The PDK used here is ASAP7 with modified .lib files: the timing, capacitance and power values were changed, while the .lef, .gds and wire RC files are unchanged. All results below are for the modified .lib, and differ from what the original PDK gives.

File: src/rtl/irq_frontend_pkg.sv
// Shared types, constants and helpers for the interrupt front end.
// Helpers take fixed maximum widths; callers extend and truncate to their own.
package irq_frontend_pkg;

    localparam int unsigned IRQ_W_DFLT = 4;
    localparam int unsigned NIRQ       = 2 ** IRQ_W_DFLT;
    localparam int unsigned VEC_OFF_W  = 7;
    localparam int unsigned IRQ_W_MAX  = 8;
    localparam int unsigned NIRQ_MAX   = 2 ** IRQ_W_MAX;

    typedef enum logic [1:0] {SeqRst, SeqArm, SeqRel, SeqRun} seq_state_e;
    typedef enum logic {OutIdle, OutPresent} out_state_e;

    function automatic logic [63:0] build_ip(input logic [31:0] vec_base,
                                             input logic [IRQ_W_MAX-1:0] num,
                                             input int unsigned irq_w);
        return (64'(vec_base) << (irq_w + VEC_OFF_W)) | (64'(num) << VEC_OFF_W);
    endfunction

    function automatic logic [IRQ_W_MAX-1:0] lowest_set(input logic [NIRQ_MAX-1:0] v);
        logic [IRQ_W_MAX-1:0] r;
        r = '0;
        for (int i = NIRQ_MAX - 1; i >= 0; i--) begin
            if (v[i]) r = IRQ_W_MAX'(i);
        end
        return r;
    endfunction

endpackage

File: src/rtl/irq_fifo.sv
// Small synchronous FIFO; a push into a full FIFO succeeds only when paired with a pop.
module irq_fifo #(
    parameter int unsigned Width = 4,
    parameter int unsigned Depth = 4
) (
    input  logic                     clk,
    input  logic                     rst,
    input  logic                     push_i,
    input  logic                     pop_i,
    input  logic [Width-1:0]         wdata_i,
    output logic [Width-1:0]         rdata_o,
    output logic                     full_o,
    output logic                     empty_o,
    output logic [$clog2(Depth):0]   count_o
);

    localparam int unsigned AW = $clog2(Depth);

    logic [AW-1:0]    wr_q, wr_d, rd_q, rd_d;
    logic [AW:0]      cnt_q, cnt_d;
    logic [Width-1:0] mem_q [Depth];
    logic [Width-1:0] mem_d [Depth];
    logic             do_push, do_pop;

    assign full_o  = (cnt_q == (AW + 1)'(Depth));
    assign empty_o = (cnt_q == '0);
    assign count_o = cnt_q;
    assign rdata_o = mem_q[rd_q];

    always_comb begin
        do_pop  = pop_i & ~empty_o;
        do_push = push_i & (~full_o | do_pop);
        mem_d   = mem_q;
        if (do_push) mem_d[wr_q] = wdata_i;
        // Pointers wrap naturally because Depth is a power of two.
        wr_d  = wr_q + AW'(do_push);
        rd_d  = rd_q + AW'(do_pop);
        cnt_d = cnt_q + (AW + 1)'(do_push) - (AW + 1)'(do_pop);
    end

    always_ff @(posedge clk or posedge rst) begin
        if (rst) begin
            wr_q  <= '0;
            rd_q  <= '0;
            cnt_q <= '0;
            for (int i = 0; i < int'(Depth); i++) mem_q[i] <= '0;
        end else begin
            wr_q  <= wr_d;
            rd_q  <= rd_d;
            cnt_q <= cnt_d;
            mem_q <= mem_d;
        end
    end

endmodule

File: src/rtl/irq_frontend_seq.sv
// Staged reset release plus a deduplicated, handshaked interrupt queue for one tile.
// MODE 0 delivers in arrival order through a FIFO; MODE 1 delivers lowest pending number first.
import irq_frontend_pkg::*;

module irq_frontend_seq #(
    parameter int unsigned IRQ_W      = IRQ_W_DFLT,
    parameter int unsigned FIFO_DEPTH = 4,
    parameter int unsigned IP_W       = 42,
    parameter int unsigned VEC_BASE   = 1,
    parameter int unsigned RST_STAGES = 5,
    parameter int unsigned MODE       = 0
) (
    input  logic                    clk,
    input  logic                    rst,
    input  logic                    irqload,
    input  logic [IRQ_W-1:0]        irqnum,
    input  logic [(2**IRQ_W)-1:0]   irq_mask,
    output logic                    irq_valid,
    input  logic                    irq_ready,
    output logic [IRQ_W-1:0]        irq_num,
    output logic [IP_W-1:0]         irq_IP,
    output logic [(2**IRQ_W)-1:0]   irq_pend,
    output logic                    irq_ovf,
    input  logic                    ovf_clr,
    output logic [RST_STAGES-1:0]   rst_stage,
    output logic                    seq_done
);

    localparam int unsigned NumLines = 2 ** IRQ_W;
    localparam bit          UseFifo  = (MODE == 0);

    seq_state_e              seq_q, seq_d;
    logic [RST_STAGES-1:0]   stage_q, stage_d;
    logic                    done_q, done_d;
    out_state_e              out_q, out_d;
    logic                    valid_q, valid_d;
    logic [IRQ_W-1:0]        num_q, num_d;
    logic [IP_W-1:0]         ip_q, ip_d;
    logic [NumLines-1:0]     pend_q, pend_d;
    logic                    ovf_q, ovf_d;

    logic                    accept, load_ok, new_req, overflow, has_pending;
    logic                    fifo_push, fifo_pop, fifo_full, fifo_empty;
    logic [IRQ_W-1:0]        fifo_head, sel_num;
    logic [$clog2(FIFO_DEPTH):0] fifo_count;

    generate
        if (MODE == 0) begin : g_fifo
            irq_fifo #(
                .Width (IRQ_W),
                .Depth (FIFO_DEPTH)
            ) u_fifo (
                .clk     (clk),
                .rst     (rst),
                .push_i  (fifo_push),
                .pop_i   (fifo_pop),
                .wdata_i (irqnum),
                .rdata_o (fifo_head),
                .full_o  (fifo_full),
                .empty_o (fifo_empty),
                .count_o (fifo_count)
            );
        end else begin : g_no_fifo
            assign fifo_head  = '0;
            assign fifo_full  = 1'b0;
            assign fifo_empty = 1'b1;
            assign fifo_count = '0;
        end
    endgenerate

    // Reset release: shift zeros in from bit 0, one stage per clock.
    always_comb begin
        seq_d   = seq_q;
        stage_d = stage_q;
        done_d  = done_q;
        case (seq_q)
            SeqRst: seq_d = SeqArm;
            SeqArm, SeqRel: begin
                stage_d = stage_q << 1;
                done_d  = (stage_d == '0);
                seq_d   = done_d ? SeqRun : SeqRel;
            end
            default: ;
        endcase
    end

    always_comb begin
        accept   = valid_q & irq_ready;
        load_ok  = done_q & irqload & ~irq_mask[irqnum];
        // A line being accepted this cycle counts as free, so a same-number strobe re-arms it.
        new_req  = load_ok & (~pend_q[irqnum] | (accept & (num_q == irqnum)));
        fifo_pop = UseFifo & accept & (fifo_count != '0);
        fifo_push = UseFifo & new_req & (~fifo_full | fifo_pop);
        overflow = UseFifo & new_req & fifo_full & ~fifo_pop;

        pend_d = pend_q;
        if (accept) pend_d[num_q] = 1'b0;
        if (UseFifo ? fifo_push : new_req) pend_d[irqnum] = 1'b1;

        ovf_d = ovf_q;
        if (ovf_clr) ovf_d = 1'b0;
        if (overflow) ovf_d = 1'b1;

        has_pending = UseFifo ? ~fifo_empty : (pend_q != '0);
        sel_num     = UseFifo ? fifo_head : IRQ_W'(lowest_set(NIRQ_MAX'(pend_q)));

        out_d   = out_q;
        valid_d = valid_q;
        num_d   = num_q;
        ip_d    = ip_q;
        case (out_q)
            OutIdle: begin
                if (has_pending) begin
                    out_d   = OutPresent;
                    valid_d = 1'b1;
                    num_d   = sel_num;
                    ip_d    = IP_W'(build_ip(VEC_BASE, IRQ_W_MAX'(sel_num), IRQ_W));
                end
            end
            OutPresent: begin
                if (irq_ready) begin
                    out_d   = OutIdle;
                    valid_d = 1'b0;
                end
            end
            default: out_d = OutIdle;
        endcase
    end

    always_ff @(posedge clk or posedge rst) begin
        if (rst) begin
            seq_q   <= SeqRst;
            stage_q <= '1;
            done_q  <= 1'b0;
            out_q   <= OutIdle;
            valid_q <= 1'b0;
            num_q   <= '0;
            ip_q    <= '0;
            pend_q  <= '0;
            ovf_q   <= 1'b0;
        end else begin
            seq_q   <= seq_d;
            stage_q <= stage_d;
            done_q  <= done_d;
            out_q   <= out_d;
            valid_q <= valid_d;
            num_q   <= num_d;
            ip_q    <= ip_d;
            pend_q  <= pend_d;
            ovf_q   <= ovf_d;
        end
    end

    assign rst_stage = stage_q;
    assign seq_done  = done_q;
    assign irq_valid = valid_q;
    assign irq_num   = num_q;
    assign irq_IP    = ip_q;
    assign irq_pend  = pend_q;
    assign irq_ovf   = ovf_q;

endmodule

File: config.mk
export PLATFORM = asap7
export DESIGN_NAME = irq_frontend_seq
export DESIGN_NICKNAME = d
export VERILOG_FILES = /design/src/rtl/irq_frontend_pkg.sv /design/src/rtl/irq_fifo.sv /design/src/rtl/irq_frontend_seq.sv
export SDC_FILE = /design/constraint.sdc
export NUM_CORES = 1
export LEC_CHECK = 0
export BUFFER_PORTS_ARGS = -buffer_cell BUFx2_ASAP7_75t_R
export CAP_MARGIN = 40
export CORE_AREA = 1 1 13.7 13.9
export CORNER = TC
export CTS_CLUSTER_SIZE = 20
export DETAILED_ROUTE_END_ITERATION = 10
export DIE_AREA = 0 0 14.7 14.9
export PLACE_DENSITY = 0.62
export SYNTH_ARGS = -nofsm -noshare
export SYNTH_HDL_FRONTEND = slang
export SYNTH_HIERARCHICAL = 1
export SYNTH_MINIMUM_KEEP_SIZE = 0
export SYNTH_SLANG_ARGS = --single-unit
export TC_NLDM_LIB_FILES = /design/modified/asap7sc7p5t_AO_RVT_TT_nldm_211120.lib /design/modified/asap7sc7p5t_INVBUF_RVT_TT_nldm_220122.lib /design/modified/asap7sc7p5t_OA_RVT_TT_nldm_211120.lib /design/modified/asap7sc7p5t_SIMPLE_RVT_TT_nldm_211120.lib /design/modified/asap7sc7p5t_SEQ_RVT_TT_nldm_220123.lib
export TNS_END_PERCENT = 5
File: constraint.sdc
# times in ps, capacitances in fF
create_clock -name clk -period 1250 [get_ports clk]
set_input_delay 250 -clock clk [delete_from_list [all_inputs] [get_ports clk]]
set_output_delay 250 -clock clk [all_outputs]
set_load 1 [all_outputs]
File: asap7_excerpts/config.mk
# Some lines of asap7/config.mk
# The design's config.mk overrides what is set with ?=.
export DONT_USE_CELLS          = *x1p*_ASAP7* *xp*_ASAP7*
export DONT_USE_CELLS          += SDF* ICG*
export PLACE_DENSITY ?= 0.60
export MIN_ROUTING_LAYER       ?= M2
export MIN_CLK_ROUTING_LAYER   ?= M4
export MAX_ROUTING_LAYER       ?= M7
File: asap7_excerpts/tech.lef
# Some lines of asap7/lef/asap7_tech_1x_201209.lef
LAYER M1
  TYPE ROUTING ;
  DIRECTION VERTICAL ;
  PITCH 0.036 ;
  WIDTH 0.018 ;
END M1
LAYER M2
  TYPE ROUTING ;
  DIRECTION HORIZONTAL ;
  WIDTH 0.018 ;
  PITCH 0.045 0.036 ;
END M2
LAYER M3
  TYPE ROUTING ;
  DIRECTION VERTICAL ;
  PITCH 0.036 ;
  WIDTH 0.018 ;
END M3
LAYER M4
  TYPE ROUTING ;
  DIRECTION HORIZONTAL ;
  PITCH 0.048 ;
  WIDTH 0.024 ;
END M4
LAYER M5
  TYPE ROUTING ;
  DIRECTION VERTICAL ;
  PITCH 0.048 ;
  WIDTH 0.024 ;
END M5
LAYER M6
  TYPE ROUTING ;
  DIRECTION HORIZONTAL ;
  PITCH 0.064 ;
  WIDTH 0.032 ;
END M6
LAYER M7
  TYPE ROUTING ;
  DIRECTION VERTICAL ;
  PITCH 0.064 ;
  WIDTH 0.032 ;
  TYPE ROUTING ;
  DIRECTION VERTICAL ;
END M7
# Some lines of asap7/lef/asap7sc7p5t_28_R_1x_220121a.lef
SITE asap7sc7p5t
  CLASS CORE ;
  SIZE 0.054 BY 0.270 ;
END asap7sc7p5t
File: asap7_excerpts/setRC.tcl
# Some lines of asap7/setRC.tcl
# kohm/um and fF/um, for estimates until the routed wires are extracted.
set_layer_rc -layer M2 -resistance 4.62311E-02 -capacitance 1.84542E-01
set_layer_rc -layer M3 -resistance 3.63251E-02 -capacitance 1.53955E-01
set_layer_rc -layer M4 -resistance 2.03083E-02 -capacitance 1.89434E-01
set_layer_rc -layer M5 -resistance 1.93005E-02 -capacitance 1.71593E-01
set_layer_rc -layer M6 -resistance 1.18619E-02 -capacitance 1.76146E-01
set_layer_rc -layer M7 -resistance 1.25311E-02 -capacitance 1.47030E-01
set_wire_rc -signal -resistance 3.23151E-02 -capacitance 1.73323E-01
set_wire_rc -clock -resistance 5.13971E-02 -capacitance 1.44549E-01
File: asap7_excerpts/modified/cells.lib
/* modified .lib: these are not the original PDK's values */
/* Excerpt of the modified library that the flow read. Cells: for some kinds of gate, the type with
   the most total area after synthesis. Some cells of the worst setup path after layout are
   included. Some of that path's arcs have their delay table, with only the index points near the
   path's slews and loads. Where several tables fit an arc's edges, the slowest sets its delay;
   tables that set no delay on this path are left out. Further tables are examples, with their first
   few index points only. All files have the units and conditions of the first. Other cells,
   attributes and tables are omitted. */
/* /design/modified/asap7sc7p5t_AO_RVT_TT_nldm_211120.lib (modified) */
library (asap7sc7p5t_AO_RVT_TT_nldm_211120) {
  delay_model : table_lookup;
  capacitive_load_unit (1,ff);
  leakage_power_unit : "1pW";
  time_unit : "1ps";
  voltage_unit : "1V";
  nom_voltage : 0.7;
  lu_table_template (delay_template_7x7_x1) {
    variable_1 : input_net_transition;
    variable_2 : total_output_net_capacitance;
  }
  cell (AO32x1_ASAP7_75t_R) {
    area : 0.11664;
    leakage_power () {
      value : 102.295;
    }
    pin (Y) {
      direction : output;
      function : "(A1 * A2 * A3) + (B1 * B2)";
      max_capacitance : 46.08;
      timing () {
        related_pin : "A1";
        timing_sense : positive_unate;
        timing_type : combinational;
        cell_rise (delay_template_7x7_x1) {
          index_1 ("5, 10, 20");
          index_2 ("0.72, 1.44");
          values ( \
            "21.6781, 25.2735", \
            "22.9451, 26.593", \
            "25.9507, 29.589" \
          );
        }
      }
    }
    pin (A1) {
      direction : input;
      capacitance : 0.452159;
      rise_capacitance : 0.44866;
      fall_capacitance : 0.452159;
    }
    pin (A2) {
      direction : input;
      capacitance : 0.375185;
      rise_capacitance : 0.375185;
      fall_capacitance : 0.371864;
    }
    pin (A3) {
      direction : input;
      capacitance : 0.418794;
      rise_capacitance : 0.418794;
      fall_capacitance : 0.414946;
    }
    pin (B1) {
      direction : input;
      capacitance : 0.398746;
      rise_capacitance : 0.398746;
      fall_capacitance : 0.398733;
    }
    pin (B2) {
      direction : input;
      capacitance : 0.36102;
      rise_capacitance : 0.36102;
      fall_capacitance : 0.355927;
    }
  }
}
/* /design/modified/asap7sc7p5t_INVBUF_RVT_TT_nldm_220122.lib (modified) */
library (asap7sc7p5t_INVBUF_RVT_TT_nldm_211120) {
  lu_table_template (delay_template_7x7_x1) {
    variable_1 : input_net_transition;
    variable_2 : total_output_net_capacitance;
  }
  power_lut_template (power_template_7x7_x1) {
    variable_1 : input_transition_time;
    variable_2 : total_output_net_capacitance;
  }
  cell (BUFx2_ASAP7_75t_R) {
    area : 0.0729;
    leakage_power () {
      value : 66.8487;
    }
    pin (Y) {
      direction : output;
      function : "A";
      max_capacitance : 92.16;
      timing () {
        related_pin : "A";
        timing_sense : positive_unate;
        timing_type : combinational;
        cell_rise (delay_template_7x7_x1) {
          index_1 ("5, 10");
          index_2 ("11.52, 23.04, 46.08");
          values ( \
            "40.405, 64.6313, 112.971", \
            "42.2817, 66.4813, 114.827" \
          );
        }
      }
      internal_power () {
        related_pin : "A";
        rise_power (power_template_7x7_x1) {
          index_1 ("5, 10, 20");
          index_2 ("1.44, 2.88, 5.76");
          values ( \
            "0.165103, 0.172999, 0.180129", \
            "0.161641, 0.168881, 0.176955", \
            "0.154433, 0.159055, 0.164239" \
          );
        }
      }
    }
    pin (A) {
      direction : input;
      capacitance : 0.411395;
      rise_capacitance : 0.411395;
      fall_capacitance : 0.411357;
    }
  }
  cell (INVx1_ASAP7_75t_R) {
    area : 0.04374;
    leakage_power () {
      value : 30.1837;
    }
    pin (Y) {
      direction : output;
      function : "!A";
      max_capacitance : 46.08;
      timing () {
        related_pin : "A";
        timing_sense : negative_unate;
        timing_type : combinational;
        cell_rise (delay_template_7x7_x1) {
          index_1 ("5, 10, 20");
          index_2 ("0.72, 1.44");
          values ( \
            "6.42365, 9.15236", \
            "8.0904, 10.8028", \
            "10.7817, 14.1998" \
          );
        }
      }
    }
    pin (A) {
      direction : input;
      capacitance : 0.495942;
      rise_capacitance : 0.495942;
      fall_capacitance : 0.495718;
    }
  }
}
/* /design/modified/asap7sc7p5t_OA_RVT_TT_nldm_211120.lib (modified) */
library (asap7sc7p5t_OA_RVT_TT_nldm_211120) {
  lu_table_template (delay_template_7x7_x1) {
    variable_1 : input_net_transition;
    variable_2 : total_output_net_capacitance;
  }
  cell (OA21x2_ASAP7_75t_R) {
    area : 0.10206;
    leakage_power () {
      value : 152.927;
    }
    pin (Y) {
      direction : output;
      function : "(A1 * B) + (A2 * B)";
      max_capacitance : 92.16;
    }
    pin (A1) {
      direction : input;
      capacitance : 0.643433;
      rise_capacitance : 0.634688;
      fall_capacitance : 0.643433;
    }
    pin (A2) {
      direction : input;
      capacitance : 0.678474;
      rise_capacitance : 0.677352;
      fall_capacitance : 0.678474;
    }
    pin (B) {
      direction : input;
      capacitance : 0.664279;
      rise_capacitance : 0.664279;
      fall_capacitance : 0.655529;
    }
  }
  cell (OA33x2_ASAP7_75t_R) {
    area : 0.1458;
    pin (Y) {
      direction : output;
      function : "(A1 * B1) + (A1 * B2) + (A1 * B3) + (A2 * B1) + (A2 * B2) + (A2 * B3) + (A3 * B1) + (A3 * B2) + (A3 * B3)";
      max_capacitance : 92.16;
      timing () {
        related_pin : "A1";
        timing_sense : positive_unate;
        timing_type : combinational;
        when : "(!A2 * !A3 * B1 * B2 * !B3)";
        cell_fall (delay_template_7x7_x1) {
          index_1 ("10, 20");
          index_2 ("1.44, 2.88, 5.76");
          values ( \
            "44.5941, 49.3539, 56.838", \
            "46.7012, 51.4579, 58.9389" \
          );
        }
      }
    }
    pin (A1) {
      direction : input;
      capacitance : 0.598273;
      rise_capacitance : 0.597008;
      fall_capacitance : 0.598273;
    }
    pin (A2) {
      direction : input;
      capacitance : 0.563563;
      rise_capacitance : 0.563368;
      fall_capacitance : 0.563563;
    }
    pin (A3) {
      direction : input;
      capacitance : 0.638512;
      rise_capacitance : 0.638512;
      fall_capacitance : 0.629097;
    }
    pin (B1) {
      direction : input;
      capacitance : 0.63668;
      rise_capacitance : 0.628957;
      fall_capacitance : 0.63668;
    }
    pin (B2) {
      direction : input;
      capacitance : 0.614193;
      rise_capacitance : 0.606827;
      fall_capacitance : 0.614193;
    }
    pin (B3) {
      direction : input;
      capacitance : 0.678679;
      rise_capacitance : 0.678679;
      fall_capacitance : 0.678666;
    }
  }
}
/* /design/modified/asap7sc7p5t_SIMPLE_RVT_TT_nldm_211120.lib (modified) */
library (asap7sc7p5t_SIMPLE_RVT_TT_nldm_211120) {
  lu_table_template (delay_template_7x7_x1) {
    variable_1 : input_net_transition;
    variable_2 : total_output_net_capacitance;
  }
  power_lut_template (power_template_7x7_x1) {
    variable_1 : input_transition_time;
    variable_2 : total_output_net_capacitance;
  }
  cell (AND2x2_ASAP7_75t_R) {
    area : 0.08748;
    pin (Y) {
      direction : output;
      function : "(A * B)";
      max_capacitance : 92.16;
      timing () {
        related_pin : "B";
        timing_sense : positive_unate;
        timing_type : combinational;
        cell_fall (delay_template_7x7_x1) {
          index_1 ("5, 10, 20, 40");
          index_2 ("1.44, 2.88");
          values ( \
            "20.5282, 23.8703", \
            "22.3537, 25.7143", \
            "26.3223, 29.661", \
            "33.2992, 36.7538" \
          );
        }
      }
    }
    pin (A) {
      direction : input;
      capacitance : 0.396327;
      rise_capacitance : 0.396327;
      fall_capacitance : 0.385484;
    }
    pin (B) {
      direction : input;
      capacitance : 0.431584;
      rise_capacitance : 0.43134;
      fall_capacitance : 0.431584;
    }
  }
  cell (AND3x1_ASAP7_75t_R) {
    area : 0.08748;
    leakage_power () {
      value : 70.532;
    }
    pin (Y) {
      direction : output;
      function : "(A * B * C)";
      max_capacitance : 46.08;
    }
    pin (A) {
      direction : input;
      capacitance : 0.483599;
      rise_capacitance : 0.483064;
      fall_capacitance : 0.483599;
    }
    pin (B) {
      direction : input;
      capacitance : 0.453472;
      rise_capacitance : 0.453472;
      fall_capacitance : 0.443703;
    }
    pin (C) {
      direction : input;
      capacitance : 0.452878;
      rise_capacitance : 0.452878;
      fall_capacitance : 0.442207;
    }
  }
  cell (FAx1_ASAP7_75t_R) {
    area : 0.20412;
    leakage_power () {
      value : 131.557;
    }
    pin (CON) {
      direction : output;
      function : "(!A * !B) + (!A * !CI) + (!B * !CI)";
      max_capacitance : 46.08;
      timing () {
        related_pin : "CI";
        timing_sense : negative_unate;
        timing_type : combinational;
        when : "(!A * B)";
        cell_rise (delay_template_7x7_x1) {
          index_1 ("5, 10, 20, 40");
          index_2 ("0.72, 1.44, 2.88");
          values ( \
            "21.4939, 28.2562, 41.5047", \
            "23.2839, 30.018, 43.2774", \
            "26.7847, 33.62, 46.8613", \
            "34.1999, 41.2773, 54.5249" \
          );
        }
      }
    }
    pin (SN) {
      direction : output;
      function : "(A * B * !CI) + (A * !B * CI) + (!A * B * CI) + (!A * !B * !CI)";
      max_capacitance : 46.08;
    }
    pin (A) {
      direction : input;
      capacitance : 2.08273;
      rise_capacitance : 2.07855;
      fall_capacitance : 2.08273;
    }
    pin (B) {
      direction : input;
      capacitance : 2.27625;
      rise_capacitance : 2.27528;
      fall_capacitance : 2.27625;
    }
    pin (CI) {
      direction : input;
      capacitance : 1.70368;
      rise_capacitance : 1.70122;
      fall_capacitance : 1.70368;
    }
  }
  cell (NAND2x1_ASAP7_75t_R) {
    area : 0.08748;
    leakage_power () {
      value : 41.9683;
    }
    pin (Y) {
      direction : output;
      function : "(!A) + (!B)";
      max_capacitance : 46.08;
      timing () {
        related_pin : "B";
        timing_sense : negative_unate;
        timing_type : combinational;
        cell_fall (delay_template_7x7_x1) {
          index_1 ("80, 160, 320");
          index_2 ("0.72, 1.44");
          values ( \
            "20.4558, 27.3765", \
            "24.6659, 34.0744", \
            "27.6516, 40.6423" \
          );
        }
      }
      internal_power () {
        related_pin : "B";
        rise_power (power_template_7x7_x1) {
          index_1 ("5, 10");
          index_2 ("0.72, 1.44, 2.88");
          values ( \
            "0.157055, 0.163302, 0.168363", \
            "0.150876, 0.155771, 0.161433" \
          );
        }
      }
    }
    pin (A) {
      direction : input;
      capacitance : 0.960478;
      rise_capacitance : 0.960478;
      fall_capacitance : 0.925352;
    }
    pin (B) {
      direction : input;
      capacitance : 0.960621;
      rise_capacitance : 0.959178;
      fall_capacitance : 0.960621;
    }
  }
  cell (NOR2x1_ASAP7_75t_R) {
    area : 0.08748;
    leakage_power () {
      value : 38.5695;
    }
    pin (Y) {
      direction : output;
      function : "(!A * !B)";
      max_capacitance : 46.08;
      timing () {
        related_pin : "A";
        timing_sense : negative_unate;
        timing_type : combinational;
        cell_rise (delay_template_7x7_x1) {
          index_1 ("5, 10");
          index_2 ("0.72, 1.44");
          values ( \
            "8.9263, 11.6247", \
            "10.3724, 13.0921" \
          );
        }
      }
    }
    pin (A) {
      direction : input;
      capacitance : 0.86117;
      rise_capacitance : 0.828819;
      fall_capacitance : 0.86117;
    }
    pin (B) {
      direction : input;
      capacitance : 0.874775;
      rise_capacitance : 0.874775;
      fall_capacitance : 0.872651;
    }
  }
  cell (OR3x1_ASAP7_75t_R) {
    area : 0.08748;
    leakage_power () {
      value : 47.4175;
    }
    pin (Y) {
      direction : output;
      function : "(A) + (B) + (C)";
      max_capacitance : 46.08;
      timing () {
        related_pin : "A";
        timing_sense : positive_unate;
        timing_type : combinational;
        cell_rise (delay_template_7x7_x1) {
          index_1 ("5, 10");
          index_2 ("0.72, 1.44, 2.88");
          values ( \
            "16.7639, 20.6199, 27.9477", \
            "18.8753, 22.724, 30.0633" \
          );
        }
      }
    }
    pin (A) {
      direction : input;
      capacitance : 0.544188;
      rise_capacitance : 0.544188;
      fall_capacitance : 0.542259;
    }
    pin (B) {
      direction : input;
      capacitance : 0.508817;
      rise_capacitance : 0.498404;
      fall_capacitance : 0.508817;
    }
    pin (C) {
      direction : input;
      capacitance : 0.50908;
      rise_capacitance : 0.497695;
      fall_capacitance : 0.50908;
    }
  }
  cell (TIEHIx1_ASAP7_75t_R) {
    area : 0.04374;
    leakage_power () {
      value : 0.815455;
    }
    pin (H) {
      direction : output;
      function : "1";
    }
  }
  cell (XNOR2x2_ASAP7_75t_R) {
    area : 0.16038;
    leakage_power () {
      value : 106.442;
    }
    pin (Y) {
      direction : output;
      function : "(A * B) + (!A * !B)";
      max_capacitance : 92.16;
    }
    pin (A) {
      direction : input;
      capacitance : 0.807304;
      rise_capacitance : 0.803766;
      fall_capacitance : 0.807304;
    }
    pin (B) {
      direction : input;
      capacitance : 0.780489;
      rise_capacitance : 0.780489;
      fall_capacitance : 0.693689;
    }
  }
  cell (XOR2x2_ASAP7_75t_R) {
    area : 0.16038;
    pin (Y) {
      direction : output;
      function : "(A * !B) + (!A * B)";
      max_capacitance : 92.16;
      timing () {
        related_pin : "B";
        timing_sense : negative_unate;
        timing_type : combinational;
        when : "A";
        cell_fall (delay_template_7x7_x1) {
          index_1 ("20, 40, 80");
          index_2 ("1.44, 2.88, 5.76");
          values ( \
            "32.2968, 35.5267, 41.1166", \
            "35.8917, 39.1218, 44.7087", \
            "40.8035, 44.0651, 49.6533" \
          );
        }
      }
    }
    pin (A) {
      direction : input;
      capacitance : 0.764295;
      rise_capacitance : 0.696492;
      fall_capacitance : 0.764295;
    }
    pin (B) {
      direction : input;
      capacitance : 0.806786;
      rise_capacitance : 0.806786;
      fall_capacitance : 0.8004;
    }
  }
}
/* /design/modified/asap7sc7p5t_SEQ_RVT_TT_nldm_220123.lib (modified) */
library (asap7sc7p5t_SEQ_RVT_TT_nldm_220123) {
  lu_table_template (delay_template_7x7) {
    variable_1 : input_net_transition;
    variable_2 : total_output_net_capacitance;
  }
  power_lut_template (passive_power_template_7x1) {
    variable_1 : input_transition_time;
  }
  cell (DFFASRHQNx1_ASAP7_75t_R) {
    area : 0.37908;
    leakage_power () {
      value : 152.934;
    }
    pin (QN) {
      direction : output;
      function : "IQN";
      max_capacitance : 46.08;
      timing () {
        related_pin : "CLK";
        timing_sense : non_unate;
        timing_type : rising_edge;
        cell_rise (delay_template_7x7) {
          index_1 ("5, 10, 20");
          index_2 ("0.72, 1.44, 2.88");
          values ( \
            "76.4161, 84.1442, 96.8524", \
            "78.9859, 86.7114, 99.4283", \
            "83.9855, 91.7368, 104.44" \
          );
        }
      }
    }
    pin (CLK) {
      direction : input;
      capacitance : 0.36569;
      rise_capacitance : 0.36569;
      fall_capacitance : 0.364266;
      internal_power () {
        when : "(!D * !RESETN * !SETN * !QN)";
        rise_power (passive_power_template_7x1) {
          index_1 ("5, 10");
          values ( \
            "0.341778, 0.338058" \
          );
        }
      }
    }
    pin (D) {
      direction : input;
      capacitance : 0.443726;
      rise_capacitance : 0.443726;
      fall_capacitance : 0.441416;
    }
    pin (RESETN) {
      direction : input;
      capacitance : 0.584434;
      rise_capacitance : 0.584434;
      fall_capacitance : 0.582486;
    }
    pin (SETN) {
      direction : input;
      capacitance : 0.852766;
      rise_capacitance : 0.85102;
      fall_capacitance : 0.852766;
    }
    ff (IQN,IQNN) {
      clear : "!SETN";
      clocked_on : "CLK";
      next_state : "!D";
      preset : "!RESETN";
    }
  }
}
# results with the modified .lib
## Word-level counts from Yosys, hierarchy flattened

Cells that the tools add are included.

- Flip-flop bits (word level): 59
- Bits in latches: 0
- RAM bits: 0
- Bits in read-only memories: 0
- Output and inout port bits: 70
- Word-level logic and storage cells: 96
- Memories kept: 0

- $add $sub $neg: 4
- $mul: 0
- Div/mod/pow operators: 0
- Magnitude comparators: 7
- Equal/unequal tests: 6
- Shift operators: 0
- Multiplexer cells: 26
- Bitwise logic cells: 25
- Reductions and logical operators: 12

Operator list:

| operator | count |
|---|---|
| two-way mux 16 bit | 2 |
| bitwise AND 16 bit | 1 |
| bitwise mux 16 bit | 1 |
| inverter 16 bit | 1 |
| OR 16 bit | 1 |
| two-way mux 4 bit | 3 |
| bitwise AND 1 bit | 11 |
| two-way mux 1 bit | 11 |
| < comparator 4 x 5 -> 1 bit, second input constant | 2 |
| binary-select mux 1 bit (select 4 bit) | 2 |
| binary-select mux 4 bit (select 2 bit) | 1 |
| demux 1 bit (select 4 bit) | 2 |
| demux 4 bit (select 2 bit) | 1 |
| greater-or-equal comparator 4 x 1 -> 1 bit, second input constant | 2 |
| greater-or-equal comparator 3 bit, second input constant | 2 |
| inverter 1 bit | 6 |
| inverter 2 -> 3 bit | 2 |
| zero test 5 bit | 1 |
| adder 2 x 1 -> 2 bit | 2 |
| == test 4 bit | 1 |
| inequality test 2 bit, second input constant | 2 |
| case mux 1 bit (2 select lines) | 2 |
| case mux 2 bit (2 select lines) | 1 |
| AND reduction 2 bit | 2 |
| other kinds (13) | 18 |

## Depth between registers and ports, before layout

- Word-level depth: 9
- Gate-level depth with buffers: 15

## Modules after synthesis

Netlist, hierarchy kept.

Modules (own cells, without submodules):

| module | times used | cells each | area each (µm²) | seq. area each (µm²) |
|---|---|---|---|---|
| irq_frontend_seq | 1 | 309 | 36.421 | 12.131 |
| irq_fifo | 1 | 129 | 19.144 | 8.719 |

## Least setup slack after synthesis

OpenSTA, ideal clock, no wires.

- Kind: input port to flip-flop
- Start: input port irqnum[1]
- End: register g_fifo.u_fifo.cnt_q[2] (netlist: g_fifo.u_fifo/count_o[2])
- Setup time: 28.1 ps
- Arrival time: 659.9 ps
- Path slack: 562.0 ps
- Stages: 13
- Path buffers: 3
- Path through: BUFx4f -> AND2x2 -> OR4x1 -> OR4x1 -> NAND3x2 -> BUFx6f -> AND3x1 -> BUFx3 -> XOR2x2 -> AND2x2 -> FAx1 -> XNOR2x2 -> XNOR2x2

- Longest elaborated chain between the ends: 9
- Elaborated cells between the ends (all ways): 15
- Classes of those cells: add/sub (2); eq/ne (1); mux (4); bitwise (8)

RTL lines:

| element | RTL line | text |
|---|---|---|
| from (decl) | irq_frontend_seq.sv:16 | `input logic [IRQ_W-1:0] irqnum,` |
| binary-select mux 1 bit (select 4 bit), on equally long branches | irq_frontend_seq.sv:89, irq_frontend_seq.sv:91 |  |
| two-way mux 1 bit, on equally long branches | irq_frontend_seq.sv:89, irq_frontend_seq.sv:91 |  |
| inverter 1 bit, on equally long branches | irq_frontend_seq.sv:89, irq_frontend_seq.sv:91 |  |
| bitwise AND 1 bit / OR 1 bit (equally long branches) | irq_frontend_seq.sv:89, irq_frontend_seq.sv:91 |  |
| bitwise AND 1 bit * | irq_frontend_seq.sv:91 | `new_req = load_ok & (~pend_q[irqnum] \| (accept & (num_q == irqnum)));` |
| bitwise AND 1 bit * | irq_frontend_seq.sv:93 | `fifo_push = UseFifo & new_req & (~fifo_full \| fifo_pop);` |
| via fifo_push | irq_frontend_seq.sv:43 | `logic fifo_push, fifo_pop, fifo_full, fifo_empty;` |
| bitwise AND 1 bit * | irq_fifo.sv:32 | `do_push = push_i & (~full_o \| do_pop);` |
| adder 3 x 1 -> 3 bit * | irq_fifo.sv:38 | `cnt_d = cnt_q + (AW + 1)'(do_push) - (AW + 1)'(do_pop);` |
| subtractor 3 x 1 -> 3 bit * | irq_fifo.sv:38 |  |
| via g_fifo.u_fifo.cnt_d[2] | irq_fifo.sv:20 | `logic [AW:0] cnt_q, cnt_d;` |
| to (signal assigned) | irq_fifo.sv:50 | `cnt_q <= cnt_d;` |
| to (decl) | irq_fifo.sv:20 |  |

The timed path passes the listed nets; every way through them passes the cells marked *. The select of a mux whose other input is x is not followed.
A chain may end at the register's enable or synchronous reset.

## Worst setup path after layout

- Start: input port irqnum[0]
- End: register g_fifo.u_fifo.cnt_q[2] (netlist: g_fifo.u_fifo/count_o[2])

The elaborated chain is that of the path after synthesis.

## Use of the excerpt's cells after synthesis

Cells by type:

| cell | count | area (µm²) |
|---|---|---|
| DFFASRHQNx1 | 55 | 20.849 |
| NAND2x1 | 59 | 5.161 |
| BUFx2 | 61 | 4.447 |
| OA21x2 | 30 | 3.062 |
| INVx1 | 59 | 2.581 |
| AO32x1 | 16 | 1.866 |
| AND3x1 | 19 | 1.662 |
| AND2x2 | 15 | 1.312 |
| XNOR2x2 | 7 | 1.123 |
| OR3x1 | 10 | 0.875 |
| XOR2x2 | 3 | 0.481 |
| NOR2x1 | 4 | 0.350 |
| OA33x2 | 2 | 0.292 |
| FAx1 | 1 | 0.204 |
| TIEHIx1 | 2 | 0.087 |
| other types (23) | 95 | 11.212 |
| total | 438 | 55.564 |

## Slew, load and delay along the final worst setup path

Extracted parasitics: loads include the wires, and delays are computed at the effective capacitance, not at the whole load.

- Kind: input port to flip-flop
- Arrival at the input port: 250.0 ps

Arc by arc:

| cell | arc | edge in and out | input wire delay (ps) | input transition (ps) | output load (fF) | cell delay (ps) |
|---|---|---|---|---|---|---|
| BUFx2 | A to Y | rise to rise | 0.1 | 0.2 | 34.86 | 75.8 |
| NAND2x1 | B to Y | rise to fall | 18.6 | 191.9 | 0.60 | 23.6 |
| OA211x2 | B to Y | fall to fall | 0.0 | 39.8 | 0.72 | 48.4 |
| OA33x2 | A1 to Y | fall to fall | 0.1 | 17.4 | 2.55 | 49.7 |
| NAND3x2 | C to Y | fall to rise | 0.3 | 22.5 | 11.46 | 52.6 |
| AND3x1 | A to Y | rise to rise | 1.8 | 83.6 | 6.13 | 66.5 |
| XOR2x2 | B to Y | rise to fall | 0.7 | 66.8 | 0.57 | 37.2 |
| AND2x2 | B to Y | fall to fall | 0.0 | 10.4 | 2.69 | 25.3 |
| FAx1 | CI to CON | fall to rise | 0.1 | 15.4 | 0.86 | 26.5 |
| XNOR2x2 | B to Y | rise to fall | 0.1 | 55.2 | 0.74 | 45.9 |
| XNOR2x2 | B to Y | fall to rise | 0.1 | 11.9 | 0.68 | 30.8 |

- Arrival time: 754.4 ps
- Data required time: 1287.9 ps
- Path slack: 533.5 ps

# results with the modified .lib
==> impl_metrics.env <==
export IMPL_outcome="finished, final reports clean"
export IMPL_hold_path_class="register to register"
export IMPL_clkSlewWorstSetupHoldPaths_ps=27
export IMPL_cp_start_kind="input port"
export IMPL_drc=0
export IMPL_grt_pass1_vias=3402
export IMPL_netlist_area_leader_share_pct=37.5
export IMPL_numCtsBuffers=5
export IMPL_grt_overflow_total=0
export IMPL_fin_crit_ps=716
export IMPL_synth_flop_cell="DFFASRHQNx1"
export IMPL_power_leakage_nw=23.3
export IMPL_peakVddDrop_mv=0.935
export IMPL_grtUsagem3_pct=11.7
export IMPL_yosys_top_cells_count="61 x BUFx2, 59 x INVx1, 59 x NAND2x1"
export IMPL_io_buffer_count=57
export IMPL_final_max_slew_viol_count=0
export IMPL_cp_arrival_ps=754
export IMPL_relSlewSlack_pct=26.5
export IMPL_fill_cells=844
export IMPL_regArea_sq_um=20.8
export IMPL_track_usage_pct=6.13
export IMPL_cts_tree="built"
export IMPL_syn_inst=438
export IMPL_final_hold_violation_count=0
export IMPL_tightest_slew_ps=235
export IMPL_ys_ff_latch=55
export IMPL_fmax_mhz=1400
export IMPL_cts_resized=0
export IMPL_dieArea_sq_um=219
export IMPL_drt_iter0_drc=109
export IMPL_final_area_sq_um=60.0
export IMPL_yosysWarnings=33
export IMPL_root_buffer="BUFx4"
export IMPL_hold_buffers=0
export IMPL_netlist_top_cells_area="DFFASRHQNx1 38%, NAND2x1 9.3%, BUFx2 8.0%, OA21x2 5.5%, INVx1 4.6%"
export IMPL_cap_violations=0
export IMPL_synth_seq_area_share_pct=37.5
export IMPL_routedWlPerCell_um=1.87
export IMPL_synthesis_area_sq_um=55.6
export IMPL_multiInputGateArea_sq_um=24.5
export IMPL_place_area_sq_um=59.0
export IMPL_p_total_mw=0.262
export IMPL_m2_usage_pct=14.6
export IMPL_clock_latency_ps=61
export IMPL_place_hpwl_um=844
export IMPL_cp_end_kind="register"
export IMPL_fin_skew_ps=3.33
export IMPL_die_w_um=14.7
export IMPL_grt_max_degree=43
export IMPL_row_count=47
export IMPL_start_util_pct=34.7
export IMPL_async_flop_share_pct=100
export IMPL_timing_final_crit_share_pct=57.3
export IMPL_rsz0062_at_grt="no"
export IMPL_via_per_inst=6.29
export IMPL_dpl_cell_count=595
export IMPL_synthMostInstantiatedCell="BUFx2"
export IMPL_crit_fanout=42
export IMPL_nets=535
export IMPL_grt_busiest_layer="M2"
export IMPL_fin_util_pct=37.4
export IMPL_required_ps=1288
export IMPL_antenna_cells=0
export IMPL_gp_congestion=0.552
export IMPL_vias=3802
export IMPL_path_class="input port to register"
export IMPL_die_h_um=14.9
export IMPL_syn_area_per_cell_sq_um=0.127
export IMPL_grt_pass1_wl_um=1750
export IMPL_setup_viol=0
export IMPL_numClockSinks=55
export IMPL_ant_nets=0
export IMPL_synth_area_leader_cell="DFFASRHQNx1"
export IMPL_cts_path_max_buffers=2
export IMPL_wl_um=1130
export IMPL_ys_types=38
export IMPL_core_area_sq_um=160
export IMPL_drtPass1Iterations=4
export IMPL_cts_htree_levels=2
export IMPL_cts_setup_buffers=0
export IMPL_instances_no_fill=604
export IMPL_use_m4_pct=2.26
export IMPL_ioPinCount=95
export IMPL_drive_above_1_share_pct=30.6
export IMPL_powerDensity_nw_per_um2=4370
export IMPL_syn_to_final_growth_pct=8.00
export IMPL_fin_setup_tns_ps=0
-- worst paths after layout --
path / start / to / slack (ps) / depth (start not counted)
setup / recovery: irqnum[0] / g_fifo.u_fifo/count_o[2] / 534 / 11
hold / removal: seq_q[0] / seq_q[1] / 81 / 1
setup reg to reg: irq_IP[10] / g_fifo.u_fifo/count_o[2] / 662 / 10
hold reg to reg: seq_q[0] / seq_q[1] / 81 / 1
max in group asynchronous: rst / rst_stage[4] / 960 / 3
min in group asynchronous: rst / irq_IP[11] / 190 / 2
-- metrics by stage --
stage	setup WS [ps]	hold WS [ps]
2_1_floorplan	562	78.3
3_3_place_gp	480	80.8
3_5_place_dp	475	81.9
4_1_cts	542	80.8
5_1_grt	521	86.2
6_report	534	80.9
-- layout by cell type, fill, tap and decap left out, drive strengths merged --
cell type  instances
AOI211             1
NOR2               5
DFFASRHQN         55
XNOR2              8
AO32              16
OA33               2
TIELO             37
OR4                4
OAI21              1
FA                 1
XOR2               3
AO22               1
AO211              2
AND2              17
AOI221             2
BUF               64
AO21              20
OR2                3
OR3               10
INV               64
OA21              30
OA211             18
NAND3              2
AND4              10
NAND2             60
AND3              19
TIEHI             55
-- registers in the layout, indices dropped and copies added, names as in the netlist --
name                   count
rst_stage                  5
irq_num                    3
seq_q                      2
irq_ovf                    1
g_fifo.u_fifo/mem_q       16
out_q                      1
g_fifo.u_fifo/wr_q         2
irq_pend                  16
g_fifo.u_fifo/count_o      3
irq_valid                  1
g_fifo.u_fifo/rd_q         2
irq_IP                     2
seq_done                   1
-- report_power, final --
part	total [mW]	leakage, nW	switching, mW	internal, mW
Clock	0.0231	0.435	0.0142	0.00889
Combinational	0.118	17.7	0.0536	0.0639
Sequential	0.121	5.15	0.0208	0.101
-- layer usage --
metal	share of wire [%]	wire [um]
M3	48	541
M4	11	122
M2	38	431
M5	3.0	34
M6	0	0
M7	0	0
-- critical path, stage by stage --
cell and delay [ps]:
BUFx2 76, NAND2x1 24, OA211x2 48, OA33x2 50, NAND3x2 53, AND3x1 67
XOR2x2 37, AND2x2 25, FAx1 27, XNOR2x2 46, XNOR2x2 31
-- kinds of logic after synthesis --
family | count (synthesis) | synth area share (%)
AND/OR/NAND/NOR | 130 | 21.8
XOR/XNOR | 11 | 3.20
other | 3 | 0.236
AO/OA/AOI/OAI | 93 | 18.7
buffers and inverters | 145 | 18.2
adder cells (fa/ha/maj) | 1 | 0.367
flip-flops | 55 | 37.5
-- final cells by class --
class / count / area share (%)
clock buffer: 6 / 1.04
clock inverter: 2 / 0.219
inverter: 62 / 4.59
multi-input combinational: 235 / 40.8
sequential: 55 / 34.7
tap: 94 / 4.57
tie: 92 / 6.71
timing repair buffer: 58 / 7.36
(Power assumes the default switching activity.)
